## config.mk

```make
export PLATFORM = ihp-sg13g2
export DESIGN_NAME = agc_sar_gain_ctrl
export DESIGN_NICKNAME = d
export VERILOG_FILES = /design/src/rtl/agc_sar_gain_ctrl.sv
export SDC_FILE = /design/constraint.sdc
export NUM_CORES = 1
export LEC_CHECK = 0
export BUFFER_PORTS_ARGS = -buffer_cell sg13g2_buf_4
export CORE_AREA = 24 24 87 90
export CTS_CLUSTER_DIAMETER = 40
export CTS_CLUSTER_SIZE = 6
export DETAILED_ROUTE_END_ITERATION = 6
export DIE_AREA = 0 0 111 114
export PLACE_DENSITY = 0.61
export SLEW_MARGIN = 20
export SYNTH_ARGS = -nofsm -noshare
export SYNTH_HDL_FRONTEND = slang
export SYNTH_SLANG_ARGS = --single-unit
```

## constraint.sdc

```tcl
create_clock -name clk -period 0.9 [get_ports clk]
set_input_delay 0.09 -clock clk [delete_from_list [all_inputs] [get_ports clk]]
set_output_delay 0.09 -clock clk [all_outputs]
set_load 0.02 [all_outputs]
```

## src/rtl/agc_sar_gain_ctrl.sv

```systemverilog
// agc_sar_gain_ctrl: MSB-first successive-approximation AGC gain search with a settle window and lock flag.
// Define AGC_TRACK_EN to keep tracking +/-1 LSB after lock; without it, lock is terminal until reset.
module agc_sar_gain_ctrl #(
  parameter int WIDTH         = 6,
  parameter int SETTLE_CYCLES = 4
) (
  input  logic             clk,
  input  logic             RESET,
  input  logic             restart,
  input  logic             adjust,
  input  logic             up_dn,
  output logic             ready,
  output logic [WIDTH-1:0] gain,
  output logic             done,
  output logic             done_pulse
);

  localparam int PTR_W   = $clog2(WIDTH);
  localparam int CNT_RAW = $clog2(SETTLE_CYCLES + 1);
  localparam int CNT_W   = (CNT_RAW < 1) ? 1 : CNT_RAW;

  localparam logic [CNT_W-1:0] SETTLE_LD  = CNT_W'(SETTLE_CYCLES);
  localparam logic [WIDTH-1:0] GAIN_INIT  = {1'b1, {(WIDTH-1){1'b0}}};
  localparam logic [PTR_W-1:0] PTR_INIT   = PTR_W'(WIDTH - 1);
  localparam bit               HAS_SETTLE = (SETTLE_CYCLES != 0);

  typedef enum logic [1:0] {
    S_SEARCH = 2'd0,
    S_SETTLE = 2'd1,
    S_DONE   = 2'd2
  } state_t;

  state_t           state_q;
  state_t           state_d;
  logic [WIDTH-1:0] gain_q;
  logic [PTR_W-1:0] ptr_q;
  logic [CNT_W-1:0] cnt_q;
  logic             last_q;
  logic             done_q;
  logic             done_pulse_q;
  logic             ready_c;
  logic             accept;

  // Resolve trial bit k from the decision and arm bit k-1 as the next trial bit.
  function automatic logic [WIDTH-1:0] sar_step(input logic [WIDTH-1:0] g,
                                                input logic [PTR_W-1:0] k,
                                                input logic             up);
    logic [WIDTH-1:0] r;
    r = g;
    for (int i = 0; i < WIDTH; i++) begin
      if (i == int'(k)) r[i] = up;
      if (i + 1 == int'(k)) r[i] = 1'b1;
    end
    return r;
  endfunction

`ifdef AGC_TRACK_EN
  function automatic logic [WIDTH-1:0] sat_inc(input logic [WIDTH-1:0] g);
    return (g == {WIDTH{1'b1}}) ? g : g + 1'b1;
  endfunction

  function automatic logic [WIDTH-1:0] sat_dec(input logic [WIDTH-1:0] g);
    return (g == {WIDTH{1'b0}}) ? g : g - 1'b1;
  endfunction
`endif

  // A decision arriving together with RESET or restart is dropped.
  assign accept = adjust & ready_c & ~restart & ~RESET;

  always_ff @(posedge clk) begin
    if (RESET || restart) state_q <= S_SEARCH;
    else                  state_q <= state_d;
  end

  always_comb begin
    state_d = state_q;
    case (state_q)
      S_SEARCH: begin
        // Without a settle window only the final decision needs a detour before lock.
        if (accept && (HAS_SETTLE || ptr_q == '0)) state_d = S_SETTLE;
      end
      S_SETTLE: begin
        if (cnt_q <= CNT_W'(1)) state_d = last_q ? S_DONE : S_SEARCH;
      end
      S_DONE: begin
`ifdef AGC_TRACK_EN
        if (accept && HAS_SETTLE) state_d = S_SETTLE;
`endif
      end
      default: state_d = S_SEARCH;
    endcase
  end

  always_comb begin
    ready_c = 1'b0;
    case (state_q)
      S_SEARCH: ready_c = 1'b1;
      S_SETTLE: ready_c = 1'b0;
      S_DONE: begin
`ifdef AGC_TRACK_EN
        ready_c = 1'b1;
`else
        ready_c = 1'b0;
`endif
      end
      default: ready_c = 1'b0;
    endcase
  end

  always_ff @(posedge clk) begin
    if (RESET || restart) begin
      gain_q       <= GAIN_INIT;
      ptr_q        <= PTR_INIT;
      cnt_q        <= '0;
      last_q       <= 1'b0;
      done_q       <= 1'b0;
      done_pulse_q <= 1'b0;
    end else begin
      if (accept && state_q == S_SEARCH) begin
        gain_q <= sar_step(gain_q, ptr_q, up_dn);
        if (ptr_q != '0) ptr_q  <= ptr_q - 1'b1;
        else             last_q <= 1'b1;
      end
`ifdef AGC_TRACK_EN
      if (accept && state_q == S_DONE) gain_q <= up_dn ? sat_inc(gain_q) : sat_dec(gain_q);
`endif
      if (accept)                                     cnt_q <= SETTLE_LD;
      else if (state_q == S_SETTLE && cnt_q != '0)    cnt_q <= cnt_q - 1'b1;
      // done latches on first lock; tracking settles return to DONE without a new strobe.
      done_q       <= done_q | (state_d == S_DONE);
      done_pulse_q <= (state_d == S_DONE) && !done_q;
    end
  end

  assign ready      = ready_c;
  assign gain       = gain_q;
  assign done       = done_q;
  assign done_pulse = done_pulse_q;

endmodule
```

Word-level counts from Yosys, hierarchy flattened
Index checks and enable logic that the tools add are counted.
{"block": "word_totals", "ff_bits": 17, "inputBits": 5, "out_inout_bits": 9, "wordCells": 76}
{"block": "op_classes", "add_sub_neg": 2, "n_lt_le_gt_ge": 1, "n_eq_ne": 9, "muxes": 19, "bitwise": 7, "n_reduce_logical": 25}
{"op": "AND reduction 2 bit", "n": 8}
{"op": "nonzero test 2 bit", "n": 7}
{"op": "2-to-1 mux 1 bit", "n": 13}
{"op": "== test 3 bit, first input constant", "n": 4}
{"op": "== test 2 x 3 -> 1 bit, first input constant", "n": 2}
{"op": "2-to-1 mux 2 bit", "n": 3}
{"op": "2-to-1 mux 3 bit", "n": 2}
{"op": "case mux 2 bit (3 select lines)", "n": 1}
{"op": "nonzero test 3 bit", "n": 2}
{"op": "subtractor 3 x 1 -> 3 bit, second input constant", "n": 2}
{"op": "== test 2 bit, second input constant", "n": 2}
{"op": "bitwise AND 1 bit", "n": 3}
{"op": "<= comparator 3 x 1 -> 1 bit, second input constant", "n": 1}
{"op": "logical AND 1 bit", "n": 3}
{"op": "logical NOT 3 bit", "n": 1}
{"op": "NOT 1 bit", "n": 3}
{"op": "== test 2 x 1 -> 1 bit, second input constant", "n": 1}
{"op": "logical NOT 2 bit", "n": 1}
{"op": "OR reduction 2 bit", "n": 1}
{"op": "logical NOT 1 bit", "n": 1}
{"op": "logical OR 1 bit", "n": 1}
{"op": "bitwise OR 1 bit", "n": 1}

Logic depth before layout (Yosys ltp)
Gate-level depths: netlist of the first run.
{"block": "logic_depth", "word_depth": 9, "mapped_depth": 5, "mapped_depth_nobuf": 5}

Worst setup path after synthesis of the first run
No wires, ideal clock.
{"block": "synth_path", "path_type": "reg2reg", "startpoint": "register state_q[0]", "endpoint": "register gain_q[4], in the netlist gain[4]", "setup_time_ps": 122, "arrival_ps": 815, "t_required_ps": 778, "path_slack_ps": -37, "path_stages_with_launch": 6, "path_buffers": 0, "period_less_slack_ps": 937, "cell_sequence": "dfrbpq_1 or2_2 inv_4 nand4_1 nor2_1 mux2_1"}
{"block": "synth_between", "elab_chain_cells": 7}
{"element": "start: declaration", "line": "33", "rtl": "state_t state_q;"}
{"element": "start signal: assignment", "line": "72", "rtl": "else state_q <= state_d;"}
{"element": "logical NOT 2 bit", "line": "96", "rtl": "case (state_q)"}
{"element": "2-to-1 mux 1 bit", "line": "96"}
{"element": "net ready", "line": "12", "rtl": "output logic ready,"}
{"element": "bitwise AND 1 bit (3 in series)", "line": "68", "rtl": "assign accept = adjust & ready_c & ~restart & ~RESET;"}
{"element": "logical AND 1 bit", "line": "119", "rtl": "if (accept && state_q == S_SEARCH) begin"}
{"element": "AND reduction 2 bit (no source line)"}
{"element": "end signal: assignment", "line": "120", "rtl": "gain_q <= sar_step(gain_q, ptr_q, up_dn);"}
{"element": "end: declaration", "line": "35", "rtl": "logic [WIDTH-1:0] gain_q;"}
The timed path passes the listed nets, and every way through them passes these cells.
A chain may end at the register's enable or synchronous reset.

Final worst setup path of the first run
{"block": "layout_path", "startpoint": "register state_q[1]", "endpoint": "register gain_q[4], in the netlist gain[4]"}
{"block": "layout_between", "elab_chain_cells": 7}
{"element": "logical NOT 2 bit (*)", "line": "96, 119"}
{"element": "2-to-1 mux 1 bit", "line": "96"}
{"element": "bitwise AND 1 bit (3 in series)", "line": "68"}
{"element": "logical AND 1 bit (*)", "line": "119"}
{"element": "AND reduction 2 bit (no source line) (*)"}
Every way passes the cells marked *; elsewhere a longest branch is shown, timed or not.

==> results of run 1 <==
==> logic make-up after synthesis <==
logic type / Yosys count / synth area share [%]
other: 1 / 0.4751
buffers and inverters: 10 / 4.157
DFF: 17 / 54.51
muxes: 3 / 3.563
and+or+nand+nor: 42 / 24.47
AOI/OAI and AO/OA: 21 / 12.83
==> synthesized netlist by cell type <==
library cell / number / area [sq um]
o21ai_1: 11 / 99.79
and3_1: 1 / 12.70
nor2_2: 1 / 10.89
inv_4: 1 / 10.89
nand2_1: 8 / 58.06
buf_1: 2 / 14.52
nor2b_1: 1 / 9.072
and2_1: 2 / 18.14
or4_1: 1 / 14.52
nand4_1: 2 / 21.77
or2_1: 6 / 54.43
nor2_1: 6 / 43.55
a21oi_1: 9 / 81.65
tiehi: 1 / 7.258
nor3_1: 7 / 63.50
nor4_1: 1 / 10.89
or2_2: 1 / 10.89
a221oi_1: 1 / 14.52
dfrbpq_1: 17 / 832.8
nand2b_1: 3 / 27.22
nand3_1: 2 / 18.14
mux2_1: 3 / 54.43
inv_1: 7 / 38.10
==> per-stage QoR <==
stage	power, mW	utilization (%)	hold slack (ns)	instance area (sq um)	TNS, ns
floorplan	1.081	-	0.1760	1644	-0.02907
global placement	1.122	50.57	0.2647	1923	-0.001582
detailed placement	1.123	50.57	0.2672	1923	-0.07870
CTS	1.410	52.77	0.08186	2007	0
global route	1.469	54.77	0.08127	2083	-0.3363
finish	1.413	54.77	0.09981	2083	-0.06421
==> power breakdown <==
group	switching, mW	internal (mW)	total (mW)
combinational	0.0553	0.0480	0.103
clock	0.170	0.120	0.290
sequential	0.00653	1.01	1.02
total	0.232	1.18	1.41
==> routing by layer <==
layer	share of wire [%]	vias to the layer above	track usage, %
Metal1	-	420	-
Metal2	56	307	8.484
Metal3	43	4	5.200
Metal4	1.2	0	0
Metal5	0	-	0
==> layout make-up <==
cell class              instances  share of cell area [%]
repair buffers                 30                   16.55
flip-flops and latches         17                   39.98
clock inverters                 3                  0.7840
clock buffers                   5                   2.178
multi-input cells              66                   32.23
tie cells                      17                   5.923
inverters                       8                   2.352
==> path summary, 6_finish.rpt <==
check / start / to / slack [ns] / cells past startpoint
max reg2reg: state_q[1] / gain[4] / -0.03 / 6
min reg2reg: done / done_pulse / 0.28 / 1
max: state_q[1] / gain[4] / -0.03 / 6
min: adjust / cnt_q[1] / 0.1 / 2
==> state kept, by name, summed over array words and instances (netlist names) <==
signal / flops
gain: 6
cnt_q: 3
ptr_q: 3
state_q: 2
done: 1
done_pulse: 1
last_q: 1
==> timing repair <==
action	CTS	global route
setup buffers	1	2
pin swaps	1	7
resized for setup	3	9
endpoints found under the setup margin	3	11
==> worst max-delay path, stage by stage, from the launching register on <==
cell	delay [ns]
dfrbpq_1	0.19
or2_2	0.14
inv_4	0.03
nand4_1	0.11
buf_2	0.13
nor2_2	0.06
mux2_1	0.16
==> results.md, run 1 <==
* Num rows at 16
* Fin cells at roughly 150
* Overflow after GRT at 0
* Worst-Skew Late Latency at 0.19 ns
* PD cells at 678.5 nW/um^2
* Via density at ~5.0
* Failing checks: negative setup slack
* Yosys cell types at 23
* Hold crit path type: input pin to flip-flop
* Endpoint type of the worst setup path: flip-flop
* Io pins at 14
* Vias in the first global route at 722
* Placed insts at around 140
* GRT Total Usage at 3.311%
* Kind of critical path: flip-flop to flip-flop
* Total Wirelength at around 2.8 mm
* RSZ-0062 raised after global routing: yes
* Filler cell count at approximately 220
* Largest net degree at the start of global routing at 8
* DP HPWL at 2.167 mm
* Finish-stage setup viols at 3
* Via count at 731
* Status: complete, but fails checks
* Num Clock Sinks at 17
* Remaining antenna violation count at 0
* Peak Freq at 1077 MHz
* Starting Density at 40.17%
* Worst-path clk slew at 0.06 ns
* Die H at around 110 um
* Core ar. at around 3800 sq um
* CP max FO at 3
* Wire length on Metal3 at around 1.2 mm
* Worst-Margin Slew at around 0.15 ns
* Total of max-cap violations at 0
* CTS tree: done
* PortBufs at 13
* First-pass GRT wire length at 4.348 mm
* Number of synthesis warnings at 1
* Final worst slack at -0.02872 ns
* Startpoint Class: flip-flop
* CTS max path bufs at 2
* Initial DRC count at 59
* Die width at about 110 um
* Share of layout cells above drive strength 1 at a little under a quarter
* Taps Inserted at 0
* Max VDD drop at 2.836 mV
* Antenna violations before repair at 0
* Final clock skew at about 0.0071 ns
* CP arrival at between 1 and 1.5 ns
* Slew Viols, Final at 0
* Metal2 WL at approximately 1.5 mm
* Cts hold-fix bufs at 0
* Metal4 wire length at 34 um
* Min Tclk post-route at roughly 0.93 ns
* Routed WL per cell at between 15 and 20 um
* Synth Instances at 94
* Register area at approximately 830 sq um
* Placer Congestion at 0.4795
* Commonest cells after routing, fill and taps aside: 17 x dfrbpq_1, 17 x tiehi, 12 x buf_4, 12 x buf_1, 11 x o21ai_1
* Final Hold Viols at 0
* Setup WS pre-CTS at -0.02923 ns
* Mapped Avg Cell Area at approximately 16 sq um
* Nets@finish at 150
* H-tree depth at 2
* DR DRC count at 0
* Mapped Area at between 1500 and 2000 sq um
* Multi-input gate area at 671.3 sq um
* Register area share after synthesis at a little over half
* Slew HR at a little over nine tenths
* Pre-Repair DR Iteration Count at 4
* Critical path data required time at ~0.98 ns
* P_leak at around 120 nW
* Period utilization at 103.2%
* # diodes at 0
* Area of the die at approximately 13000 sq um
* Flops & latches, synth at 17
* TritonCTS Buffers at 5
* Root Buffer: buf_2
* Area delta synth->final at 36.34%
* Max-fanout violation count at 0
Power figures use the tool's default switching activity.
==> run 2, diff against run 1 <==
--- a/config.mk
+++ b/config.mk
@@ -11,7 +11,8 @@
 export CTS_CLUSTER_SIZE = 6
 export DETAILED_ROUTE_END_ITERATION = 6
 export DIE_AREA = 0 0 111 114
-export PLACE_DENSITY = 0.61
+export HOLD_SLACK_MARGIN = 0.03
+export PLACE_DENSITY = 0.58
 export SLEW_MARGIN = 20
 export SYNTH_ARGS = -nofsm -noshare
 export SYNTH_HDL_FRONTEND = slang
==> constraint.sdc (replaced) <==
create_clock -name clk -period 1.1 [get_ports clk]
set_input_delay 0.11 -clock clk [delete_from_list [all_inputs] [get_ports clk]]
set_output_delay 0.11 -clock clk [all_outputs]
set_load 0.02 [all_outputs]
==> run 2 against run 1 <==
The flow now finishes without violations. First-iteration DRC count grew 85%. Combinational power shrank 36%. Register-to-register slack gained 0.14 ns. Setup slack gained 0.14 ns. Count of clock-buffer cells in the layout is the same. Utilization shrank 4.4 points. Final area shrank 8.0%. Worst hold slack gained 0.019 ns.
==> results.md, run 2 (same netlist as run 1, synthesis figures left out) <==
* TritonCTS Buffers at 5 (unchanged)
* Worst-Margin Slew at 0.1900 ns (+0.04200 ns)
* First-pass GRT wire length at 4.140 mm (-4.8%)
* Final Hold Viols at 0 (unchanged)
* Kind of critical path: flip-flop to flip-flop
* Initial DRC count at 109 (+85%)
* CP arrival at 1.06 ns (+0.05 ns)
* Power, Total at 1.131 mW (-20%)
* Via density at 5.172 (+3.3%)
* Routed WL per cell at 19.59 um (+3.3%)
* Switching share of total power at 15.68% (-0.74 points)
* Area delta synth->final at 25.42%
* Clock network power share at 20.4% (-0.2 points)
* Period utilization at 90.28% (-13 points)
* Status: finished clean
* DP HPWL at 2.132 mm (-1.6%)
* Total Wirelength at 2.625 mm (-5.2%)
* Core ar. at 3803 sq um (unchanged)
* R2r endpoint: gain[4]
* Flop-to-flop setup slack at 0.11 ns (+0.14 ns)
* CTS max path bufs at 2 (unchanged)
* Remaining antenna violation count at 0 (unchanged)
* Total of max-cap violations at 0 (unchanged)
* Hold crit path type: input pin to flip-flop
* P_leak at 122.6 nW (+4.8%)
* Largest net degree at the start of global routing at 8 (unchanged)
* Max VDD drop at 3.475 mV (+23%)
* Die H at 114 um (unchanged)
* Setup_tns at 0 ns (+0.06421 ns)
* Slew Viols, Final at 0 (unchanged)
* Worst-Skew Late Latency at 0.18 ns (about the same)
* Starting Density at 40.17% (unchanged)
* Post-route cell area at 1916 sq um (-8.0%)
* H-tree depth at 2 (unchanged)
* Reg2reg start: state_q[0]
* Setup WS pre-CTS at 0.1176 ns (+0.1468 ns)
* Placer Congestion at 0.4791 (about the same)
* Placed cell area at 1854 sq um (-3.6%)
* Startpoint Class: flip-flop
* CTS tree: done
* # diodes at 0 (unchanged)
* Pre-Repair DR Iteration Count at 3 (-1)
* Area of the die at 12650 sq um (unchanged)
* Filler cell count at 234 (+7.3%)
* Commonest cells after routing, fill and taps aside: 17 x dfrbpq_1, 17 x tiehi, 13 x buf_4
* Endpoint type of the worst setup path: flip-flop
* Vias in the first global route at 702 (-2.8%)
* DR DRC count at 0 (unchanged)
* Comb pwr share at 5.8% (-1.5 points)
* Nets@finish at 138 (-8.0%)
* Finish-stage setup viols at 0 (-3)
* Num rows at 16 (unchanged)
* Critical path data required time at 1.17 ns (+0.19 ns)
* Crit. Startpoint: state_q[0]
* Hold path depth at 2 (unchanged)
* Final worst slack at 0.1069 ns (+0.1356 ns)
* Peak Freq at 1007 MHz (-6.5%)
* Resized cells post-CTS at 0 (-3)
* CP max FO at 5 (+2)
* Antenna violations before repair at 0 (unchanged)
* Hold EP: cnt_q[1]
* Num Clock Sinks at 17 (unchanged)
* Max-fanout violation count at 0 (unchanged)
* Hold Path Origin: adjust
* R2R cell count at 5 (-1)
* Taps Inserted at 0 (unchanged)
* RSZ-0062 raised after global routing: no
* Post-CTS setup buffer count at 0 (-1)
* Via count at 693 (-5.2%)
* Internal at 0.9537 mW (-19%)
* PD cells at 590.3 nW/um^2 (-13%)
* Share of layout cells above drive strength 1 at 15.67% (-7.6 points)
* PortBufs at 13 (unchanged)
* Worst-path clk slew at 0.05 ns (about the same)
* Overflow after GRT at 0 (unchanged)
* Reg power frac at 73.8% (+1.7 points)
* Slew HR at 92.42% (-1.7 points)
* Max FFs per register at 6 (unchanged)
* GRT Total Usage at 3.196% (-0.12 points)
* Min Tclk post-route at 0.9931 ns (+0.06441 ns)
* P_sw at 0.1773 mW (-24%)
* Cts hold-fix bufs at 0 (unchanged)
* Die width at 111 um (unchanged)
* Root Buffer: buf_2
* Io pins at 14 (unchanged)
* Final clock skew at 0.005142 ns (-0.001981 ns)
run 2: power groups by stage:
stage	combinational (mW)	clock (mW)	sequential, mW
2_1_floorplan	0.0374	0	0.847
3_3_place_gp	0.0641	0	0.847
3_5_place_dp	0.0651	0	0.847
4_1_cts	0.0653	0.240	0.835
5_1_grt	0.0735	0.271	0.834
6_report	0.0655	0.231	0.835
run 2: metal layers:
layer	routed length, um	part of all wire (%)	GRT usage (%)
Metal5	0	0	0
Metal3	1107	42	4.945
Metal4	68	2.6	0
Metal2	1448	55	8.292
run 2: per-stage QoR:
step / std cells / hold WS [ns] / util [%]
global route: 134 / 0.1037 / 50.38
finish: 134 / 0.1191 / 50.38
global placement: 126 / 0.2631 / 48.76
CTS: 134 / 0.1099 / 50.38
detailed placement: 126 / 0.2625 / 48.76
floorplan: 110 / 0.1960 / -
run 2: worst max-delay path by stage:
stage | depth (start not counted) | to
floorplan | 5 | gain[4]
global placement | 5 | gain[4]
CTS | 5 | gain[4]
global route | 5 | gain[4]
detailed placement | 5 | gain[4]
finish | 5 | gain[4]
run 2: final cells by class:
type	count	area (sq um)	share of cell area, %
Clock buffer	5	45.36	2.367
Clock inverter	3	16.33	0.8523
Inverter	8	48.99	2.557
Multi-Input combinational cell	66	624.2	32.58
Sequential cell	17	832.8	43.47
Tie cell	17	123.4	6.439
Timing Repair Buffer	18	225.0	11.74
run 2: critical path: stages, from the launching register on:
cell and delay [ns]:
dfrbpq_1 0.19, or2_2 0.18, inv_4 0.05, nand4_1 0.19, nor2_1 0.11, mux2_1 0.17
==> run 3, diff against run 2 <==
--- a/config.mk
+++ b/config.mk
@@ -5,6 +5,7 @@
 export SDC_FILE = /design/constraint.sdc
 export NUM_CORES = 1
 export LEC_CHECK = 0
+export ABC_CLOCK_PERIOD_IN_PS = 1200
 export BUFFER_PORTS_ARGS = -buffer_cell sg13g2_buf_4
 export CORE_AREA = 24 24 87 90
 export CTS_CLUSTER_DIAMETER = 40
==> constraint.sdc (replaced) <==
create_clock -name clk -period 1.2 [get_ports clk]
set_input_delay 0.12 -clock clk [delete_from_list [all_inputs] [get_ports clk]]
set_output_delay 0.12 -clock clk [all_outputs]
set_load 0.02 [all_outputs]
==> run 3 against run 2 <==
Register-to-register slack improved by 0.09 ns. Largest power group unchanged. Wire length decreased by 2.4%. Combinational power is 10% lower. Maximum frequency is 0.65% lower. Worst hold slack worse by 0.011 ns. Largest cell class unchanged. Highest routed layer unchanged. Sequential share of layout area increased by 0.17 points.
==> results.md, run 3 (same netlist as run 1, synthesis figures left out) <==
* Status: finished clean
* Area of the die at 12650 sq um (unchanged)
* Resized cells post-CTS at 0 (unchanged)
* Die width at 111 um (unchanged)
* P_leak at 124.5 nW (+1.5%)
* Starting Density at 40.17% (unchanged)
* Slew Viols, Final at 0 (unchanged)
* Min Tclk post-route at 0.9996 ns (+0.006453 ns)
* Worst-path clk slew at 0.06 ns (about the same)
* Period utilization at 83.30% (-7.0 points)
* Share of layout cells above drive strength 1 at 15.79% (+0.12 points)
* R2R cell count at 5 (unchanged)
* Wire length on Metal3 at 1.176 mm (+6.2%)
* GRT Total Usage at 3.139% (-0.058 points)
* Metal2 WL at 1.340 mm (-7.5%)
* Post-CTS setup buffer count at 0 (unchanged)
* Worst hold margin at 0.1080 ns (-0.01107 ns)
* Initial DRC count at 59 (-46%)
* TritonCTS Buffers at 5 (unchanged)
* Cts hold-fix bufs at 0 (unchanged)
* End point of the critical path: gain[4]
* CTS tree: done
* Fin cells at 133 (-0.75%)
* Flop-to-flop setup slack at 0.20 ns (+0.09 ns)
* H-tree depth at 2 (unchanged)
* Final clock skew at 0.004938 ns (-0.0002036 ns)
* Placed insts at 125 (-0.79%)
* CP max FO at 5 (unchanged)
* Num rows at 16 (unchanged)
* PD cells at 545.4 nW/um^2 (-7.6%)
* Antenna violations before repair at 0 (unchanged)
* Core ar. at 3803 sq um (unchanged)
* Crit. Startpoint: state_q[0]
* Root Buffer: buf_2
* Setup WS pre-CTS at 0.2068 ns (+0.08923 ns)
* Taps Inserted at 0 (unchanged)
* Commonest cells after routing, fill and taps aside: 17 x dfrbpq_1, 17 x tiehi, 13 x buf_4
* Max-fanout violation count at 0 (unchanged)
* Die H at 114 um (unchanged)
* Via count at 703 (+1.4%)
* Vias in the first global route at 726 (+3.4%)
* Slew HR at 92.57% (+0.15 points)
* Critical path data required time at 1.28 ns (+0.11 ns)
* Endpoint type of the worst setup path: flip-flop
* Worst-Margin Slew at 0.1864 ns (-0.003649 ns)
* Kind of critical path: flip-flop to flip-flop
* Max VDD drop at 3.055 mV (-12%)
* Top Metal Used: Metal4
* Pre-Repair DR Iteration Count at 4 (+1)
* Setup_tns at 0 ns (unchanged)
* Peak Freq at 1000 MHz (-0.65%)
* Num Clock Sinks at 17 (unchanged)
* Remaining antenna violation count at 0 (unchanged)
* Max FFs per register at 6 (unchanged)
* # diodes at 0 (unchanged)
* Reg2reg start: state_q[0]
* Placer Congestion at 0.4783 (-0.17%)
* Total Wirelength at 2.561 mm (-2.4%)
* Via density at 5.286 (+2.2%)
* Final worst slack at 0.2004 ns (+0.09355 ns)
* DR DRC count at 0 (unchanged)
* Filler cell count at 237 (+1.3%)
* Overflow after GRT at 0 (unchanged)
* Startpoint Class: flip-flop
* Largest net degree at the start of global routing at 8 (unchanged)
* Power, Total at 1.041 mW (-8.0%)
* Metal4 wire length at 45 um (-34%)
* RSZ-0062 raised after global routing: no
* Finish-stage setup viols at 0 (unchanged)
* First-pass GRT wire length at 4.204 mm (+1.5%)
* DP HPWL at 2.101 mm (-1.4%)
* Hold crit path type: input pin to flip-flop
* Routed WL per cell at 19.26 um (-1.7%)
* Total of max-cap violations at 0 (unchanged)
* Worst-Skew Late Latency at 0.19 ns (about the same)
* Area delta synth->final at 24.94%
* CP arrival at 1.08 ns (+0.02 ns)
* Nets@finish at 137 (-0.72%)
* CTS max path bufs at 2 (unchanged)
* PortBufs at 13 (unchanged)
* Final Hold Viols at 0 (unchanged)
* Io pins at 14 (unchanged)
* R2r endpoint: gain[4]
-- run 3: per-layer routing --
metal	global-route usage [%]	vias to the layer above
Metal1	-	393
Metal2	7.250	302
Metal3	5.513	8
Metal4	0	0
Metal5	0	-
-- run 3: power by group --
part / internal (mW) / switching [mW]
combinational: 0.0236 / 0.0352
sequential: 0.760 / 0.00513
clock: 0.0901 / 0.127
-- run 3: layout make-up --
class	instances	area, sq um	share of cell area [%]
Clock inverter	3	16.33	0.8555
Multi-Input combinational cell	66	624.2	32.70
Inverter	8	48.99	2.567
Sequential cell	17	832.8	43.63
Clock buffer	5	45.36	2.376
Tie cell	17	123.4	6.464
Timing Repair Buffer	17	217.7	11.41
-- run 3: worst min-delay path by stage --
stage,cells past startpoint,end,startpoint
finish,2,cnt_q[1],adjust
global route,2,cnt_q[1],adjust
CTS,2,cnt_q[1],adjust
detailed placement,1,done_pulse,done
global placement,1,done_pulse,done
floorplan,1,cnt_q[1],adjust
-- run 3: stage by stage --
stage,cell area [sq um],util (%)
2_1_floorplan,1644,-
3_3_place_gp,1847,48.57
3_5_place_dp,1847,48.57
4_1_cts,1909,50.19
5_1_grt,1909,50.19
6_report,1909,50.19
-- run 3: critical path, stage by stage (launching register included) --
cell      delay (ns)
dfrbpq_1        0.20
or2_2           0.18
inv_4           0.05
nand4_1         0.19
nor2_1          0.11
mux2_1          0.17
